## src/rtl/dds_pkg.sv

```systemverilog
// Shared constants for the DDS sweep controller: default widths, FSM state encodings
// and the frequency word loaded at reset.
package dds_pkg;

  localparam int FW_DEF = 21;
  localparam int DW_DEF = 16;

  localparam logic [1:0] SW_IDLE = 2'd0;
  localparam logic [1:0] SW_UP   = 2'd1;
  localparam logic [1:0] SW_DN   = 2'd2;
  localparam logic [1:0] SW_DONE = 2'd3;

  localparam logic [FW_DEF-1:0] F_RESET = '0;

endpackage

```

## src/rtl/dds_step_alu.sv

```systemverilog
// Clamped step adder/subtractor: next = min(cur+step, limit) going up, or
// max(cur-step, limit) going down. Carry or borrow saturates to the limit.
module dds_step_alu
  import dds_pkg::*;
#(
  parameter int FW = FW_DEF
) (
  input  logic [FW-1:0] cur,
  input  logic [FW-1:0] step,
  input  logic [FW-1:0] limit,
  input  logic          dir_down,
  output logic [FW-1:0] next,
  output logic          at_limit
);

  logic [FW:0] sum;
  logic [FW:0] diff;

  // NOTE: every always_comb output gets a default first so no path can infer a latch.
  always_comb begin
    sum  = {1'b0, cur} + {1'b0, step};
    diff = {1'b0, cur} - {1'b0, step};
    next = limit;
    if (dir_down) begin
      if (!diff[FW] && (diff[FW-1:0] > limit)) next = diff[FW-1:0];
    end else begin
      if (!sum[FW] && (sum[FW-1:0] < limit)) next = sum[FW-1:0];
    end
  end

  assign at_limit = (cur == limit);

endmodule

```

## src/rtl/dds_sweep_ctrl.sv

```systemverilog
// Staircase frequency sweep from a start word to a stop word with a programmable dwell.
// Define DDS_SWEEP_TRIANGLE_EN to sweep back down to the start word before finishing.
module dds_sweep_ctrl
  import dds_pkg::*;
#(
  parameter int FW = FW_DEF,
  parameter int DW = DW_DEF
) (
  input  logic          clk,
  input  logic          reset,
  input  logic          start,
  input  logic          stop,
  input  logic          repeat_en,
  input  logic [FW-1:0] f_start,
  input  logic [FW-1:0] f_stop,
  input  logic [FW-1:0] f_step,
  input  logic [DW-1:0] dwell,
  output logic [FW-1:0] f_control,
  output logic          f_update,
  output logic          busy,
  output logic          sweep_done
);

  logic [1:0]    state;
  logic [DW-1:0] cnt;
  logic [FW-1:0] sh_start;
  logic [FW-1:0] sh_stop;
  logic [FW-1:0] sh_step;
  logic [DW-1:0] sh_dwell;

  logic          dir_down;
  logic [FW-1:0] alu_next;
  logic          at_limit;
  logic          degenerate;
  logic          finish;
  logic [1:0]    step_state;
  logic          do_capture;

`ifdef DDS_SWEEP_TRIANGLE_EN
  // Turn around as soon as the current word sits on the stop word.
  assign dir_down   = (state == SW_DN) || (f_control == sh_stop);
  assign finish     = degenerate || ((state == SW_DN) && at_limit);
  assign step_state = dir_down ? SW_DN : SW_UP;
`else
  assign dir_down   = 1'b0;
  assign finish     = degenerate || at_limit;
  assign step_state = SW_UP;
`endif

  assign degenerate = (sh_start >= sh_stop) || (sh_step == '0);
  assign do_capture = !stop && (((state == SW_IDLE) && start) ||
                                ((state == SW_DONE) && repeat_en));

  dds_step_alu #(.FW(FW)) u_alu (
    .cur      (f_control),
    .step     (sh_step),
    .limit    (dir_down ? sh_start : sh_stop),
    .dir_down (dir_down),
    .next     (alu_next),
    .at_limit (at_limit)
  );

  // NOTE: sequential state uses non-blocking assignments so every register samples pre-edge values.
  always_ff @(posedge clk or posedge reset) begin
    if (reset) begin
      // NOTE: shadow registers are reset too, so a stray read after reset is deterministic.
      state      <= SW_IDLE;
      cnt        <= '0;
      sh_start   <= '0;
      sh_stop    <= '0;
      sh_step    <= '0;
      sh_dwell   <= '0;
      f_control  <= FW'(F_RESET);
      f_update   <= 1'b0;
      busy       <= 1'b0;
      sweep_done <= 1'b0;
    end else begin
      f_update   <= 1'b0;
      sweep_done <= 1'b0;
      if (do_capture) begin
        sh_start  <= f_start;
        sh_stop   <= f_stop;
        sh_step   <= f_step;
        sh_dwell  <= dwell;
        f_control <= f_start;
        cnt       <= dwell;
        f_update  <= 1'b1;
        busy      <= 1'b1;
        state     <= SW_UP;
      end else begin
        case (state)
          SW_IDLE: ;
          SW_UP, SW_DN: begin
            if (stop) begin
              state <= SW_IDLE;
              busy  <= 1'b0;
            end else if (cnt != '0) begin
              cnt <= cnt - DW'(1);
            end else if (finish) begin
              state      <= SW_DONE;
              sweep_done <= 1'b1;
            end else begin
              f_control <= alu_next;
              cnt       <= sh_dwell;
              f_update  <= 1'b1;
              state     <= step_state;
            end
          end
          default: begin
            state <= SW_IDLE;
            busy  <= 1'b0;
          end
        endcase
      end
    end
  end

endmodule

```

## config.mk

```make
export PLATFORM = asap7
export DESIGN_NAME = dds_sweep_ctrl
export DESIGN_NICKNAME = d
export VERILOG_FILES = /design/src/rtl/dds_pkg.sv /design/src/rtl/dds_step_alu.sv /design/src/rtl/dds_sweep_ctrl.sv
export SDC_FILE = /design/constraint.sdc
export NUM_CORES = 1
export LEC_CHECK = 0
export BUFFER_PORTS_ARGS = -buffer_cell BUFx3_ASAP7_75t_R
export CAP_MARGIN = 25
export CORE_ASPECT_RATIO = 1.1
export CORE_MARGIN = 2.5
export CORE_UTILIZATION = 40
export CORNER = TC
export CTS_CLUSTER_SIZE = 10
export DETAILED_ROUTE_END_ITERATION = 8
export GPL_TIMING_DRIVEN = 0
export PLACE_DENSITY = 0.67
export SETUP_SLACK_MARGIN = 20.0
export SLEW_MARGIN = 20
export SYNTH_ARGS = -nofsm -noshare
export SYNTH_HDL_FRONTEND = slang
export SYNTH_SLANG_ARGS = --single-unit
```

## constraint.sdc

```tcl
# times in ps, capacitances in fF
create_clock -name clk -period 1490 [get_ports clk]
set_input_delay 372.5 -clock clk [delete_from_list [all_inputs] [get_ports clk]]
set_output_delay 372.5 -clock clk [all_outputs]
set_load 0.5 [all_outputs]
```

## asap7_excerpts/config.mk

```make
# From asap7/config.mk (excerpt)
# A value set with ?= is a default, which the design's own settings replace.
export DONT_USE_CELLS          = *x1p*_ASAP7* *xp*_ASAP7*
export DONT_USE_CELLS          += SDF* ICG*
export IO_PLACER_H             ?= M4
export IO_PLACER_V             ?= M5
export MIN_ROUTING_LAYER       ?= M2
export MIN_CLK_ROUTING_LAYER   ?= M4
export MAX_ROUTING_LAYER       ?= M7
```

## asap7_excerpts/tech.lef

```lef
# From asap7/lef/asap7_tech_1x_201209.lef (excerpt)
LAYER M2
  TYPE ROUTING ;
  DIRECTION HORIZONTAL ;
  WIDTH 0.018 ;
  PITCH 0.045 0.036 ;
END M2
LAYER M3
  TYPE ROUTING ;
  DIRECTION VERTICAL ;
  PITCH 0.036 ;
  WIDTH 0.018 ;
END M3
LAYER M4
  TYPE ROUTING ;
  DIRECTION HORIZONTAL ;
  PITCH 0.048 ;
  WIDTH 0.024 ;
END M4
LAYER M5
  TYPE ROUTING ;
  DIRECTION VERTICAL ;
  PITCH 0.048 ;
  WIDTH 0.024 ;
END M5
LAYER M6
  TYPE ROUTING ;
  DIRECTION HORIZONTAL ;
  PITCH 0.064 ;
  WIDTH 0.032 ;
END M6
LAYER M7
  TYPE ROUTING ;
  DIRECTION VERTICAL ;
  PITCH 0.064 ;
  WIDTH 0.032 ;
  TYPE ROUTING ;
  DIRECTION VERTICAL ;
END M7
# From asap7/lef/asap7sc7p5t_28_R_1x_220121a.lef (excerpt)
SITE asap7sc7p5t
  CLASS CORE ;
  SIZE 0.054 BY 0.270 ;
END asap7sc7p5t
```

## asap7_excerpts/setRC.tcl

```tcl
# From asap7/setRC.tcl (excerpt)
# kohm/um and fF/um, for estimates until the routed wires are extracted.
set_layer_rc -layer M2 -resistance 4.62311E-02 -capacitance 1.84542E-01
set_layer_rc -layer M3 -resistance 3.63251E-02 -capacitance 1.53955E-01
set_layer_rc -layer M4 -resistance 2.03083E-02 -capacitance 1.89434E-01
set_layer_rc -layer M5 -resistance 1.93005E-02 -capacitance 1.71593E-01
set_layer_rc -layer M6 -resistance 1.18619E-02 -capacitance 1.76146E-01
set_layer_rc -layer M7 -resistance 1.25311E-02 -capacitance 1.47030E-01
set_wire_rc -signal -resistance 3.23151E-02 -capacitance 1.73323E-01
set_wire_rc -clock -resistance 5.13971E-02 -capacitance 1.44549E-01
```

## asap7_excerpts/cells.lib

```liberty
/* An excerpt, not the whole library; the values are those that the flow read. Cells: for some kinds
   of gate, the type with the most total area after synthesis of the first run. Some cells of the
   worst setup path after synthesis of the first run are included. Delay tables are given for some
   arcs of that path, cut to the rows and columns near its slews and loads. Where several tables fit
   an arc's edges, the slowest sets its delay; tables that set no delay on this path are left out.
   All files have the units and conditions of the first. Other cells, attributes and tables are
   omitted. */
/* asap7/lib/NLDM/asap7sc7p5t_AO_RVT_TT_nldm_211120.lib.gz */
library (asap7sc7p5t_AO_RVT_TT_nldm_211120) {
  delay_model : table_lookup;
  capacitive_load_unit (1,ff);
  leakage_power_unit : "1pW";
  time_unit : "1ps";
  voltage_unit : "1V";
  input_threshold_pct_fall : 50;
  input_threshold_pct_rise : 50;
  nom_temperature : 25;
  nom_voltage : 0.7;
  output_threshold_pct_fall : 50;
  output_threshold_pct_rise : 50;
  slew_lower_threshold_pct_fall : 10;
  slew_lower_threshold_pct_rise : 10;
  slew_upper_threshold_pct_fall : 90;
  slew_upper_threshold_pct_rise : 90;
  operating_conditions (PVT_0P7V_25C) {
    process : 1;
    temperature : 25;
    voltage : 0.7;
  }
  lu_table_template (delay_template_7x7_x1) {
    variable_1 : input_net_transition;
    variable_2 : total_output_net_capacitance;
  }
  cell (AO21x1_ASAP7_75t_R) {
    area : 0.08748;
    pin (Y) {
      direction : output;
      function : "(A1 * A2) + (B)";
      max_capacitance : 46.08;
      timing () {
        related_pin : "B";
        timing_sense : positive_unate;
        timing_type : combinational;
        when : "(!A1 * A2)";
        cell_fall (delay_template_7x7_x1) {
          index_1 ("5, 10, 20");
          index_2 ("0.72, 1.44");
          values ( \
            "20.81, 23.8612", \
            "22.0584, 25.1099", \
            "24.6174, 27.6486" \
          );
        }
      }
    }
    pin (A1) {
      direction : input;
      capacitance : 0.556025;
      rise_capacitance : 0.556025;
      fall_capacitance : 0.547479;
    }
    pin (A2) {
      direction : input;
      capacitance : 0.57002;
      rise_capacitance : 0.57002;
      fall_capacitance : 0.56961;
    }
    pin (B) {
      direction : input;
      capacitance : 0.570737;
      rise_capacitance : 0.56451;
      fall_capacitance : 0.570737;
    }
  }
  cell (AOI21x1_ASAP7_75t_R) {
    area : 0.11664;
    pin (Y) {
      direction : output;
      function : "(!A1 * !B) + (!A2 * !B)";
      max_capacitance : 23.04;
      timing () {
        related_pin : "B";
        timing_sense : negative_unate;
        timing_type : combinational;
        when : "(A1 * !A2)";
        cell_rise (delay_template_7x7_x1) {
          index_1 ("10, 20");
          index_2 ("0.36, 0.72");
          values ( \
            "10.3047, 11.7541", \
            "13.0771, 14.8806" \
          );
        }
      }
    }
    pin (A1) {
      direction : input;
      capacitance : 1.11252;
      rise_capacitance : 1.09883;
      fall_capacitance : 1.11252;
    }
    pin (A2) {
      direction : input;
      capacitance : 0.963289;
      rise_capacitance : 0.963289;
      fall_capacitance : 0.962465;
    }
    pin (B) {
      direction : input;
      capacitance : 1.13437;
      rise_capacitance : 1.13437;
      fall_capacitance : 1.1324;
    }
  }
}
/* asap7/lib/NLDM/asap7sc7p5t_INVBUF_RVT_TT_nldm_220122.lib.gz */
library (asap7sc7p5t_INVBUF_RVT_TT_nldm_211120) {
  lu_table_template (delay_template_7x7_x1) {
    variable_1 : input_net_transition;
    variable_2 : total_output_net_capacitance;
  }
  cell (BUFx2_ASAP7_75t_R) {
    area : 0.0729;
    pin (Y) {
      direction : output;
      function : "A";
      max_capacitance : 92.16;
      timing () {
        related_pin : "A";
        timing_sense : positive_unate;
        timing_type : combinational;
        cell_rise (delay_template_7x7_x1) {
          index_1 ("10, 20, 40, 80");
          index_2 ("2.88, 5.76, 11.52, 23.04");
          values ( \
            "22.2233, 28.3809, 39.8884, 62.7182", \
            "25.515, 31.5351, 43.0399, 65.9169", \
            "31.04, 37.1229, 48.6769, 71.4952", \
            "38.488, 44.615, 56.2311, 79.1033" \
          );
        }
        cell_fall (delay_template_7x7_x1) {
          index_1 ("5, 10");
          index_2 ("2.88, 5.76");
          values ( \
            "21.5177, 26.7805", \
            "23.2247, 28.4881" \
          );
        }
      }
    }
    pin (A) {
      direction : input;
      capacitance : 0.534279;
      rise_capacitance : 0.534279;
      fall_capacitance : 0.53423;
    }
  }
}
/* asap7/lib/NLDM/asap7sc7p5t_OA_RVT_TT_nldm_211120.lib.gz */
library (asap7sc7p5t_OA_RVT_TT_nldm_211120) {
  cell (OA21x2_ASAP7_75t_R) {
    area : 0.10206;
    leakage_power () {
      value : 177.822;
    }
    pin (Y) {
      direction : output;
      function : "(A1 * B) + (A2 * B)";
      max_capacitance : 92.16;
    }
    pin (A1) {
      direction : input;
      capacitance : 0.554684;
      rise_capacitance : 0.547145;
      fall_capacitance : 0.554684;
    }
    pin (A2) {
      direction : input;
      capacitance : 0.584891;
      rise_capacitance : 0.583924;
      fall_capacitance : 0.584891;
    }
    pin (B) {
      direction : input;
      capacitance : 0.572654;
      rise_capacitance : 0.572654;
      fall_capacitance : 0.565111;
    }
  }
}
/* asap7/lib/NLDM/asap7sc7p5t_SEQ_RVT_TT_nldm_220123.lib */
library (asap7sc7p5t_SEQ_RVT_TT_nldm_220123) {
  cell (DFFASRHQNx1_ASAP7_75t_R) {
    area : 0.37908;
    leakage_power () {
      value : 288.555;
    }
    pin (QN) {
      direction : output;
      function : "IQN";
      max_capacitance : 46.08;
    }
    pin (CLK) {
      direction : input;
      capacitance : 0.462899;
      rise_capacitance : 0.462899;
      fall_capacitance : 0.461096;
    }
    pin (D) {
      direction : input;
      capacitance : 0.561679;
      rise_capacitance : 0.561679;
      fall_capacitance : 0.558755;
    }
    pin (RESETN) {
      direction : input;
      capacitance : 0.73979;
      rise_capacitance : 0.73979;
      fall_capacitance : 0.737324;
    }
    pin (SETN) {
      direction : input;
      capacitance : 1.07945;
      rise_capacitance : 1.07724;
      fall_capacitance : 1.07945;
    }
    ff (IQN,IQNN) {
      clear : "!SETN";
      clocked_on : "CLK";
      next_state : "!D";
      preset : "!RESETN";
    }
  }
}
/* asap7/lib/NLDM/asap7sc7p5t_SIMPLE_RVT_TT_nldm_211120.lib.gz */
library (asap7sc7p5t_SIMPLE_RVT_TT_nldm_211120) {
  lu_table_template (delay_template_7x7_x1) {
    variable_1 : input_net_transition;
    variable_2 : total_output_net_capacitance;
  }
  cell (AND3x1_ASAP7_75t_R) {
    area : 0.08748;
    pin (Y) {
      direction : output;
      function : "(A * B * C)";
      max_capacitance : 46.08;
      timing () {
        related_pin : "C";
        timing_sense : positive_unate;
        timing_type : combinational;
        cell_fall (delay_template_7x7_x1) {
          index_1 ("5, 10");
          index_2 ("0.72, 1.44");
          values ( \
            "15.2217, 17.9227", \
            "17.0598, 19.7513" \
          );
        }
      }
    }
    pin (A) {
      direction : input;
      capacitance : 0.589755;
      rise_capacitance : 0.589102;
      fall_capacitance : 0.589755;
    }
    pin (B) {
      direction : input;
      capacitance : 0.553015;
      rise_capacitance : 0.553015;
      fall_capacitance : 0.541101;
    }
    pin (C) {
      direction : input;
      capacitance : 0.55229;
      rise_capacitance : 0.55229;
      fall_capacitance : 0.539277;
    }
  }
  cell (NAND2x1_ASAP7_75t_R) {
    area : 0.08748;
    leakage_power () {
      value : 91.2355;
    }
    pin (Y) {
      direction : output;
      function : "(!A) + (!B)";
      max_capacitance : 46.08;
      timing () {
        related_pin : "B";
        timing_sense : negative_unate;
        timing_type : combinational;
        cell_rise (delay_template_7x7_x1) {
          index_1 ("20, 40, 80");
          index_2 ("1.44, 2.88");
          values ( \
            "16.7799, 22.6515", \
            "22.5123, 29.8862", \
            "30.6965, 40.686" \
          );
        }
      }
    }
    pin (A) {
      direction : input;
      capacitance : 0.990183;
      rise_capacitance : 0.990183;
      fall_capacitance : 0.953971;
    }
    pin (B) {
      direction : input;
      capacitance : 0.990331;
      rise_capacitance : 0.988843;
      fall_capacitance : 0.990331;
    }
  }
  cell (NOR2x1_ASAP7_75t_R) {
    area : 0.08748;
    pin (Y) {
      direction : output;
      function : "(!A * !B)";
      max_capacitance : 46.08;
      timing () {
        related_pin : "B";
        timing_sense : negative_unate;
        timing_type : combinational;
        cell_fall (delay_template_7x7_x1) {
          index_1 ("40, 80, 160");
          index_2 ("0.72, 1.44");
          values ( \
            "15.2783, 19.5744", \
            "20.1884, 25.9605", \
            "26.9752, 34.8514" \
          );
        }
      }
    }
    pin (A) {
      direction : input;
      capacitance : 1.00136;
      rise_capacitance : 0.963743;
      fall_capacitance : 1.00136;
    }
    pin (B) {
      direction : input;
      capacitance : 1.01718;
      rise_capacitance : 1.01718;
      fall_capacitance : 1.01471;
    }
  }
}
```

# [The excerpt's cells in the synthesized netlist of the first run]
[synth_cell_usage] cell="DFFASRHQNx1" count=121 total_area_um2=45.869
[synth_cell_usage] cell="OA21x2" count=111 total_area_um2=11.329
[synth_cell_usage] cell="NAND2x1" count=104 total_area_um2=9.098
[synth_cell_usage] cell="AO21x1" count=78 total_area_um2=6.823
[synth_cell_usage] cell="BUFx2" count=54 total_area_um2=3.937
[synth_cell_usage] cell="AND3x1" count=20 total_area_um2=1.750
[synth_cell_usage] cell="AOI21x1" count=15 total_area_um2=1.750
[synth_cell_usage] cell="NOR2x1" count=20 total_area_um2=1.750
[synth_cell_usage] cell="other types (36)" count=476 total_area_um2=55.681
[synth_cell_usage] cell="all cells" count=999 total_area_um2=137.985

# [Worst setup path after synthesis of the first run, arc by arc]
# No wires, ideal clock.
[synth_path_start] kind="input to register" port_arrival_ps=372.5
[synth_path_arcs] cell="AND3x1" arc="C->Y" edges="fall->fall" input_transition_ps=0.0 load_fF=0.57 arc_delay_ps=12.8
[synth_path_arcs] cell="AO21x1" arc="B->Y" edges="fall->fall" input_transition_ps=8.3 load_fF=0.53 arc_delay_ps=20.8
[synth_path_arcs] cell="BUFx2" arc="A->Y" edges="fall->fall" input_transition_ps=8.7 load_fF=5.40 arc_delay_ps=27.4
[synth_path_arcs] cell="NAND2x1" arc="B->Y" edges="fall->rise" input_transition_ps=22.4 load_fF=2.64 arc_delay_ps=22.5
[synth_path_arcs] cell="BUFx2" arc="A->Y" edges="rise->rise" input_transition_ps=34.7 load_fF=7.26 arc_delay_ps=38.7
[synth_path_arcs] cell="BUFx2" arc="A->Y" edges="rise->rise" input_transition_ps=35.7 load_fF=5.38 arc_delay_ps=35.1
[synth_path_arcs] cell="BUFx2" arc="A->Y" edges="rise->rise" input_transition_ps=27.7 load_fF=8.52 arc_delay_ps=39.2
[synth_path_arcs] cell="NOR2x1" arc="B->Y" edges="rise->fall" input_transition_ps=41.0 load_fF=1.13 arc_delay_ps=17.9
[synth_path_arcs] cell="AOI21x1" arc="B->Y" edges="fall->rise" input_transition_ps=18.2 load_fF=0.56 arc_delay_ps=13.6
[synth_path_end] arrival_time_ps=600.5 required_ps=1465.9 slack_ps=865.4

==> flow_summary_export.csv, run 1 <==
group,metric,value,unit
timing,grt_setup_unrepaired,"no",
route,drt_iter0_markers,292,
timing,report.final.hold_viol_count,0,
route,detailedRoute.firstPassIterationCount,4,
place,dpl_worst_slack,791,ps
logic_synthesis,ys_top_cells_by_area,"DFFASRHQNx1, OA21x2, NAND2x1, AO21x1, XOR2x2",
power,power.density,3670,nW/um^2
min_path,worstHoldPathCells,1,
clock_network,cts.hold.buffers_added,0,
power,ir_worst_vdd,1.00,mV
cells_and_area,layout-drive-gt1-share,43.6,%
worst_setup_path,crit_type,"input port to flip-flop",
cells_and_area,final-seq-area,45.9,um^2
route,drt.antenna.violating_nets,0,
clock_network,insertion_delay,90,ps
logic_synthesis,post-synth-top-area-cell,"DFFASRHQNx1",
timing,tightestPinTransition,98.4,ps
timing,period_share,41.4,%
floorplanning,die_height,24.5,um
clock_network,cts-buffers-inserted,17,
worst_setup_path,r2r_setup_slack,883,ps
cells_and_area,multi_input_combinational_cell_area,82.4,um^2
logic_synthesis,synth_largest_type_area_fraction,33.2,%
worst_setup_path,worst_ep_arrival_time,677,ps
cells_and_area,final_cell_count_no_fill,1403,
route,vias_after_detailed_routing,10800,
worst_setup_path,timing.critical_path.cells,"BUFx3 -> AND3x1 -> AO21x1 -> BUFx2 -> NAND2x1 -> BUFx2 -> BUFx2 -> BUFx2 -> NAND2x1 -> OA21x2",
logic_synthesis,synth.avg_cell_area,0.138,um^2
floorplanning,die-area,556,um^2
global_routing,first_global_vias,9411,
clock_network,tritoncts,"done",
worst_setup_path,reg2regPathDepth,15,
place,dpl.cell_count,1371,
global_routing,gr-total-overflow,0,
cells_and_area,fill_cells,1780,
worst_setup_path,setup.worst_path.start_class,"input port",
timing,setup_violations,0,
logic_synthesis,synth_cell_types,44,
cells_and_area,final_net_count,1333,
global_routing,globalRoute.busiestLayer,"M2",
power,cellLeakagePower,117,nW
timing,timing.fmax,1.62,GHz
logic_synthesis,synthesis.yosys.warnings,1,
place,post_dp_cell_area,158,um^2
floorplanning,core,339,um^2
logic_synthesis,post_synth_most_frequent_cells,"DFFASRHQNx1, OA21x2, NAND2x1, AO21x1, INVx1",
floorplanning,die_width,22.7,um
logic_synthesis,synth_most_common_cell,"DFFASRHQNx1",
cells_and_area,num_antenna_cells,0,
logic_synthesis,netlist_area,138,um^2
clock_network,clockRootBuffer,"BUFx4",
floorplanning,fp-row-count,71,
min_path,min_to,"sh_start[5]$_DFFE_PP0P_",
timing,postLayoutSetupSlackWorst,873,ps
clock_network,postCtsSetupRepairBufs,0,
clock_network,tritoncts_num_sinks,121,
place,placer_congestion_estimate,0.577,
min_path,hold_class,"flip-flop to flip-flop",
logic_synthesis,asyncSetResetFlopFracSynth,100,%
global_routing,grt_max_degree,43,
clock_network,clk_pin_slew,16,ps
worst_setup_path,r2r_endpoint,"f_control[8]$_DFFE_PP0P_",
job,max_capacitance_violation_count,0,
worst_setup_path,setup.worst_path.start,"start",
cells_and_area,postLayoutCellArea,163,um^2
timing,slew_viol_final,0,
global_routing,global_route.usage.m2,18.9,%
global_routing,gr_layer_usage_m3,15.7,%
worst_setup_path,required,1551,ps
floorplanning,initial_core_utilization,40.8,%
global_routing,globalRouteTotalUtil,8.11,%
worst_setup_path,cp_most_frequent_cell,"BUFx2",
worst_setup_path,cpPeakStageDelay,53,ps
place,post-dp-hpwl,3.03,mm
min_path,hold_start,"sh_start[5]$_DFFE_PP0P_",
cells_and_area,fin_util,48.3,%
place,numPortBuffers,107,
clock_network,cts.path.max_buffers,2,
timing,finalWorstPathRequiredPeriod,617,ps
clock_network,post_cts_resize_count,0,
logic_synthesis,synth_seq_area_share,33.2,%
route,detail_route.wirelength,3.80,mm
worst_setup_path,critPathMaxFanout,10,
timing,final.setup.tns,0,ps
global_routing,use_m4,2.82,%
floorplanning,ports,108,
route,routed_via_density,7.73,
clock_network,htree_levels,4,
worst_setup_path,cpMaxStageDelayCell,"BUFx2",
worst_setup_path,crit-reg2reg-launch,"f_control[0]$_DFFE_PP0P_",
route,detail_route.drc_violations,0,
logic_synthesis,synthesis.instances,999,
logic_synthesis,ys_ff_latch,121,
global_routing,global_route_wire_length_before_repair,5.57,mm
logic_synthesis,ys.flop_type,"DFFASRHQNx1",
route,drt-wirelength-per-cell,2.71,um
timing,clock-skew-final,10.7,ps
cells_and_area,flow.area_growth_from_synthesis,18.4,%
timing,timing.slew.headroom,69.3,%
worst_setup_path,end_kind,"flip-flop",
status,result_of_the_run,"complete, no violations",
-- stage by stage --
step                hold WS (ps)  power [W]
detailed placement          62.0   0.000494
floorplan                   58.4   0.000440
finish                      62.2   0.000599
global route                63.6   0.000618
CTS                         61.6   0.000597
global placement            60.9   0.000491
-- flip-flops by register name (all words and copies together) (netlist names) --
register,cells
f_control,21
sh_start,21
sh_step,21
sh_stop,21
cnt,16
sh_dwell,16
state,2
busy,1
f_update,1
sweep_done,1
-- cell families (layout without fill, tap and decap cells) --
group           count (synthesis)  in the layout  synth area share (%)
simple gates                  269            269                  17.8
other cells                     1            121                0.0317
xor+xnor                       83             83                  9.75
fa+ha+maj                      22             22                  2.14
compound gates                351            351                  30.0
buf+inv                       152            294                  6.99
flops                         121            121                  33.2
-- routing by layer --
metal | vias up | wire (um)
M2 | 6129 | 1400
M4 | 80 | 502
M6 | 0 | 5
M1 | 3907 | -
M5 | 2 | 118
M7 | - | 0
M3 | 726 | 1770
-- cell type report --
class,instances,area share [%]
Tie cell,121,3.24
Inverter,76,2.06
Sequential cell,121,28.1
Multi-Input combinational cell,725,50.4
Timing Repair Buffer,110,6.39
Clock inverter,14,1.23
Tap cell,142,2.53
Clock buffer,18,2.19
Buffer,76,3.87
-- how the worst max path moves through the flow --
stage / endpoint / slack [ps] / cells after the start
2_1_floorplan: busy$_DFFE_PP0P_ / 793 / 1
3_3_place_gp: sh_step[2]$_DFFE_PP0P_ / 659 / 2
3_5_place_dp: sh_start[5]$_DFFE_PP0P_ / 791 / 10
4_1_cts: sh_start[5]$_DFFE_PP0P_ / 882 / 10
5_1_grt: sh_step[17]$_DFFE_PP0P_ / 873 / 10
6_report: sh_step[17]$_DFFE_PP0P_ / 873 / 10
-- power breakdown --
group	internal, W	switching [W]	leakage, nW
sequential	0.000117	0.0000212	22.5
clock	0.0000552	0.0000487	7.03
combinational	0.000184	0.000173	87.9
-- layout by cell type (no fill, tap or decap), types with 14 or more instances in the layout --
master / n
DFFASRHQNx1: 121
TIEHIx1: 121
BUFx3: 120
OA21x2: 111
NAND2x1: 104
AO21x1: 78
INVx1: 75
BUFx2: 54
XOR2x2: 39
OA211x2: 36
XNOR2x2: 34
AND2x2: 32
AO221x1: 32
OR2x2: 29
MAJx2: 21
NOR2x1: 20
AND3x1: 20
OR3x1: 19
AND4x1: 17
BUFx10: 17
OR4x1: 16
AOI21x1: 15
AO22x1: 14
OAI21x1: 14
-- worst max-delay path, delay by kind of cell --
| kind | cells | cell delay, ps |
|---|---|---|
| AOI/OAI and AO/OA | 2 | 42 |
| and+or+nand+nor | 3 | 70 |
| buffers and inverters | 5 | 185 |
Power figures use the tool's default switching activity.
==> run 2: changes to the inputs <==
Settings changed: ABC_AREA set to 1, PLACE_DENSITY 0.67 to 0.68.
Clock period 1490 ps to 525 ps, I/O delays scaled along.
==> run 2 against run 1 <==
Against the previous run:
- first-iteration DRC count down 52%
- clock skew down 4.5 ps
- count of clock-buffer cells in the layout up 4
- flip-flop and latch count unchanged
- synthesized cell count up 24%
- die area up 9.4%
- utilization down 0.16 points
- critical endpoint is now f_control[5]$_DFFE_PP0P_
- largest cell class unchanged
==> flow_summary_export.csv, run 2 <==
group,metric,value,unit
cells_and_area,multi_input_combinational_cell_area,92.7,um^2
clock_network,cts.hold.buffers_added,0,
timing,grt_setup_unrepaired,"yes",
timing,tightestPinTransition,86.3,ps
min_path,hold_class,"input port to async pin",
logic_synthesis,ys_ff_latch,121,
timing,finalWorstPathRequiredPeriod,515,ps
floorplanning,ports,108,
route,detail_route.wirelength,4.04,mm
clock_network,cts.path.max_buffers,2,
place,placer_congestion_estimate,0.583,
timing,slew_viol_final,0,
route,vias_after_detailed_routing,11700,
worst_setup_path,reg2regPathDepth,17,
logic_synthesis,netlist_area,154,um^2
route,drt_iter0_markers,139,
route,drt.antenna.violating_nets,0,
timing,report.final.hold_viol_count,0,
logic_synthesis,synthesis.instances,1239,
global_routing,global_route_wire_length_before_repair,6.07,mm
worst_setup_path,setup.worst_path.start_class,"flip-flop",
logic_synthesis,synth_most_common_cell,"INVx1",
worst_setup_path,worst_ep_arrival_time,582,ps
logic_synthesis,post-synth-top-area-cell,"DFFASRHQNx1",
timing,period_share,98.1,%
logic_synthesis,ys.flop_type,"DFFASRHQNx1",
floorplanning,fp-row-count,75,
logic_synthesis,synth_largest_type_area_fraction,29.7,%
timing,final.setup.tns,0,ps
clock_network,cts-buffers-inserted,17,
cells_and_area,num_antenna_cells,0,
global_routing,use_m4,2.89,%
worst_setup_path,crit-reg2reg-launch,"f_control[0]$_DFFE_PP0P_",
cells_and_area,final_net_count,1594,
floorplanning,die_width,23.7,um
global_routing,gr_layer_usage_m3,17.1,%
worst_setup_path,required,592,ps
logic_synthesis,synth_cell_types,44,
cells_and_area,fill_cells,1992,
cells_and_area,most_frequent_standard_cell_in_the_layout_excluding_fill_and_tap_cells,"INVx1",
clock_network,tritoncts_num_sinks,121,
logic_synthesis,synth_seq_area_share,29.7,%
clock_network,clk_pin_slew,16,ps
timing,setup_violations,0,
job,max_capacitance_violation_count,0,
floorplanning,die_height,25.6,um
clock_network,htree_levels,4,
cells_and_area,mostFrequentLayoutCells,"INVx1, AOI21x1, BUFx3, NOR2x1",
worst_setup_path,critical_path_buf_inv_count,3,
place,post-dp-hpwl,3.32,mm
worst_setup_path,r2r_setup_slack,10,ps
clock_network,clockRootBuffer,"BUFx4",
global_routing,globalRoute.busiestLayer,"M3",
cells_and_area,layout-drive-gt1-share,25.4,%
logic_synthesis,synthesis.yosys.warnings,1,
global_routing,first_global_vias,10900,
worst_setup_path,path_delay_family,"compound AO/OA/AOI/OAI gates",
worst_setup_path,timing.critical_path.cells,"NOR2x1 -> INVx2 -> FAx1 -> AND3x1 -> OAI21x1 -> OAI21x1 -> BUFx3 -> NAND2x1 -> AOI21x1 -> NOR2x1 -> MAJx2 -> OAI21x1 -> AOI21x1 -> BUFx4f -> AOI21x1 -> OAI21x1 -> AOI21x1",
timing,timing.slew.headroom,73.0,%
logic_synthesis,asyncSetResetFlopFracSynth,100,%
floorplanning,core,378,um^2
cells_and_area,flow.area_growth_from_synthesis,17.9,%
place,dpl.cell_count,1619,
status,result_of_the_run,"complete, no violations",
worst_setup_path,critPathMaxFanout,10,
global_routing,grt_max_degree,41,
worst_setup_path,cpMaxStageDelayCell,"DFFASRHQNx1",
route,drt-wirelength-per-cell,2.41,um
timing,clock-skew-final,6.16,ps
cells_and_area,final-seq-area,45.9,um^2
global_routing,globalRouteTotalUtil,8.02,%
floorplanning,initial_core_utilization,40.8,%
clock_network,insertion_delay,88,ps
logic_synthesis,post_synth_most_frequent_cells,"INVx1, AOI21x1, NOR2x1, DFFASRHQNx1, AO21x1",
cells_and_area,final_cell_count_no_fill,1672,
clock_network,tritoncts,"done",
global_routing,global_route.usage.m2,16.7,%
route,detail_route.drc_violations,0,
place,numPortBuffers,107,
worst_setup_path,cpPeakStageDelay,72,ps
logic_synthesis,synth.avg_cell_area,0.125,um^2
worst_setup_path,end_kind,"flip-flop",
route,routed_via_density,7.02,
global_routing,gr-total-overflow,0,
worst_setup_path,crit_type,"flip-flop to flip-flop",
worst_setup_path,r2r_endpoint,"f_control[5]$_DFFE_PP0P_",
logic_synthesis,ys_top_cells_by_area,"DFFASRHQNx1, AOI21x1, NOR2x1, OAI21x1, INVx1",
route,detailedRoute.firstPassIterationCount,3,
floorplanning,die-area,608,um^2
timing,timing.fmax,1.94,GHz
run 2: cell types whose count changed after synthesis, sizes merged, moves of 35 or more:
cell | previous run | this run
AND3 | 20 | 85
AOI21 | 15 | 154
INV | 76 | 198
NOR2 | 20 | 141
OA21 | 111 | 23
OA211 | 36 | 1
OAI21 | 14 | 86
run 2: metrics by stage:
step                utilization, %  area, um^2  hold WS [ps]  setup WS [ps]
finish                        48.1         182          50.7           10.2
detailed placement            46.1         175          57.2          -17.7
CTS                           47.8         181          47.7           5.31
global route                  48.1         182          45.5          -12.7
global placement              45.8         173          56.6          -53.4
floorplan                        -         160          54.8           43.5
run 2: worst max-delay path by stage:
stage,start,endpoint,slack (ps),cells after the start
after floorplan,f_control[0]$_DFFE_PP0P_,f_control[3]$_DFFE_PP0P_,43,18
after global placement,reset,sh_step[4]$_DFFE_PP0P_,-53,2
after detailed placement,f_control[0]$_DFFE_PP0P_,f_control[18]$_DFFE_PP0P_,-18,18
after CTS,sh_step[0]$_DFFE_PP0P_,f_control[5]$_DFFE_PP0P_,5,19
after global routing,sh_step[0]$_DFFE_PP0P_,f_control[5]$_DFFE_PP0P_,-13,19
final,f_control[0]$_DFFE_PP0P_,f_control[5]$_DFFE_PP0P_,10,17
run 2: what timing repair did:
item / CTS / global route
pin swaps: 9 / 14
cloned: 0 / 0
hold endpoints to repair: 0 / 0
setup buffers: 7 / 14
resized for setup: 7 / 1
setup endpoints to repair: 21 / 21
run 2: cell families after synthesis:
group,count (synthesis),share of synthesized area (%)
xor gates and xnor gates,76,7.89
adders and majority gates,7,0.642
DFF,121,29.7
AOI/OAI and AO/OA,376,26.9
buffers and inverters,273,10.3
other,1,0.0283
and+or+nand+nor,385,24.5
run 2: metal layers:
layer | routed length [um] | part of all wire [%] | vias to the layer above
M6 | 0 | 0 | 0
M3 | 2070 | 51 | 623
M5 | 148 | 3.7 | 2
M1 | - | - | 4439
M4 | 422 | 10 | 99
M2 | 1390 | 34 | 6571
M7 | 0 | 0 | -
run 2: final cells by class:
class	instances	share of cell area [%]
flip-flops and latches	121	25.2
inverters	198	4.84
clock buffers	22	2.39
clock inverters	10	0.536
plain buffers	75	4.03
repair buffers	131	6.81
multi-input cells	844	50.9
tie cells	121	2.91
well taps	150	2.40
Power of run 2 is not shown: default switching activity piles up to over one toggle a cycle in this logic, so the estimate is an artifact.
==> run 3: changes to the inputs <==
==> constraint.sdc (replaced) <==
# times in ps, capacitances in fF
create_clock -name clk -period 525 [get_ports clk]
set_input_delay 52.5 -clock clk [delete_from_list [all_inputs] [get_ports clk]]
set_output_delay 52.5 -clock clk [all_outputs]
set_load 0.5 [all_outputs]
==> run 3 against run 2 <==
Against the previous run:
- wire length up 1.2%
- worst setup slack worse by 1.4 ps
- critical path depth unchanged
- fmax down 0.27%
- clock skew increased by 0.51 ps
- sequential share of layout area shrank 0.71 points
- hold slack got worse by 47 ps
- non-clock buffer count up 74
- count of clock-buffer cells in the layout unchanged
- register-to-register slack barely moved
- first-iteration DRC count grew 39%
==> flow_summary_export.csv, run 3 (synthesis gave the netlist of run 2 again) <==
group,metric,value,unit
status,result_of_the_run,"complete, no violations",
min_path,hold_class,"input port to flip-flop",
worst_setup_path,r2r_endpoint,"f_control[2]$_DFFE_PP0P_",
cells_and_area,flow.area_growth_from_synthesis,21.3,%
timing,setup_violations,0,
worst_setup_path,crit-reg2reg-launch,"f_control[0]$_DFFE_PP0P_",
place,post-dp-hpwl,3.32,mm
clock_network,tritoncts_num_sinks,121,
route,detail_route.wirelength,4.08,mm
clock_network,cts.path.max_buffers,2,
place,post_dp_cell_area,175,um^2
route,drt.antenna.violating_nets,0,
worst_setup_path,required,591,ps
route,routed_via_density,6.91,
floorplanning,die-area,608,um^2
place,numPortBuffers,107,
worst_setup_path,r2r_setup_slack,9,ps
global_routing,use_m4,2.63,%
floorplanning,ports,108,
clock_network,clockRootBuffer,"BUFx4",
timing,slew_viol_final,0,
global_routing,globalRoute.busiestLayer,"M3",
worst_setup_path,crit_type,"flip-flop to flip-flop",
global_routing,global_route_wire_length_before_repair,6.16,mm
global_routing,gr-total-overflow,0,
cells_and_area,layout-drive-gt1-share,28.8,%
floorplanning,core,378,um^2
place,dpl.cell_count,1619,
cells_and_area,final_net_count,1668,
timing,grt_setup_unrepaired,"yes",
route,detail_route.drc_violations,0,
route,drt_iter0_markers,193,
worst_setup_path,critPathMaxFanout,10,
worst_setup_path,timing.critical_path.cells,"NOR2x1 -> INVx2 -> FAx1 -> AND3x1 -> OAI21x1 -> OAI21x1 -> BUFx3 -> NAND2x1 -> AOI21x1 -> NOR2x1 -> MAJx2 -> OAI21x1 -> AOI21x1 -> BUFx4f -> AOI21x1 -> OAI21x1 -> AOI21x1",
global_routing,global_route.usage.m2,17.0,%
global_routing,grt_max_degree,41,
worst_setup_path,reg2regPathDepth,17,
floorplanning,die_height,25.6,um
timing,timing.fmax,1.94,GHz
global_routing,globalRouteTotalUtil,8.10,%
route,drt-wirelength-per-cell,2.34,um
timing,timing.slew.headroom,73.1,%
worst_setup_path,cpMaxStageDelayCell,"DFFASRHQNx1",
clock_network,insertion_delay,88,ps
min_path,worstHoldPathCells,3,
timing,clock-skew-final,6.68,ps
cells_and_area,fill_cells,1988,
floorplanning,fp-row-count,75,
floorplanning,die_width,23.7,um
timing,tightestPinTransition,86.2,ps
job,max_capacitance_violation_count,0,
cells_and_area,postLayoutCellArea,187,um^2
min_path,min_to,"sh_start[15]$_DFFE_PP0P_",
clock_network,htree_levels,4,
worst_setup_path,setup.worst_path.start_class,"flip-flop",
floorplanning,initial_core_utilization,40.8,%
clock_network,clk_pin_slew,16,ps
place,placer_congestion_estimate,0.583,
timing,finalWorstPathRequiredPeriod,516,ps
cells_and_area,final-seq-area,45.9,um^2
global_routing,gr_layer_usage_m3,17.3,%
timing,period_share,98.3,%
worst_setup_path,end_kind,"flip-flop",
cells_and_area,mostFrequentLayoutCells,"INVx1, AOI21x1, BUFx3, NOR2x1",
timing,report.final.hold_viol_count,0,
route,detailedRoute.firstPassIterationCount,3,
min_path,hold_start,"f_start[15]",
cells_and_area,most_frequent_standard_cell_in_the_layout_excluding_fill_and_tap_cells,"INVx1",
cells_and_area,multi_input_combinational_cell_area,92.7,um^2
worst_setup_path,worst_ep_arrival_time,582,ps
worst_setup_path,cpPeakStageDelay,72,ps
clock_network,cts-buffers-inserted,17,
cells_and_area,num_antenna_cells,0,
clock_network,tritoncts,"done",
route,vias_after_detailed_routing,12100,
global_routing,first_global_vias,11200,
cells_and_area,final_cell_count_no_fill,1746,
run 3: changes by cell type in the layout (fill, tap and decap cells not counted):
cell,delta
BUFx3,-1
BUFx6f,-1
BUFx2,+76
run 3: worst max path at each step:
stage	depth (start not counted)	from	to
after floorplan	18	f_control[0]$_DFFE_PP0P_	f_control[3]$_DFFE_PP0P_
after global placement	16	f_control[0]$_DFFE_PP0P_	f_control[17]$_DFFE_PP0P_
after detailed placement	18	f_control[0]$_DFFE_PP0P_	f_control[18]$_DFFE_PP0P_
after CTS	19	sh_step[0]$_DFFE_PP0P_	f_control[5]$_DFFE_PP0P_
after global routing	20	sh_step[0]$_DFFE_PP0P_	f_control[5]$_DFFE_PP0P_
final	17	f_control[0]$_DFFE_PP0P_	f_control[2]$_DFFE_PP0P_
run 3: repair_timing:
action | in CTS | in global routing
hold buffers | 69 | 7
pin swaps | 9 | 13
setup buffers | 7 | 12
gates resized for setup | 7 | 1
endpoints found under the setup margin | 21 | 21
hold endpoints to repair | 93 | 8
run 3: stage by stage:
step	hold WS [ps]	setup WS, ps	TNS, ps	utilization [%]
final	3.54	8.77	0	49.5
after floorplan	54.8	43.5	0	-
after global placement	56.6	-13.4	-214	45.8
after CTS	0.104	5.31	0	49.1
after global routing	0.237	-13.1	-161	49.5
after detailed placement	57.2	-17.7	-318	46.1
run 3: layer usage:
metal,share of wire (%),vias up,wire [um]
M2,35,6747,1430
M5,4.1,0,166
M3,51,623,2090
M7,0,-,0
M4,9.8,104,399
M1,-,4587,-
M6,0,0,0
run 3: area by class of cell:
cell class              instances  area share (%)
clock inverters                10           0.521
inverters                     198            4.71
flip-flops and latches        121            24.5
tie cells                     121            2.82
repair buffers                205            9.45
plain buffers                  75            3.91
well taps                     150            2.33
multi-input cells             844            49.5
clock buffers                  22            2.33
run 3: critical path: cells and delay by family (launching register included):
kind,cells,cell delay [ps]
AND/OR/NAND/NOR,4,107
adder cells (fa/ha/maj),2,79
buffers and inverters,3,76
AO/OA/AOI/OAI,8,153
flip-flops,1,72
Power of run 3 is left out for the same reason.
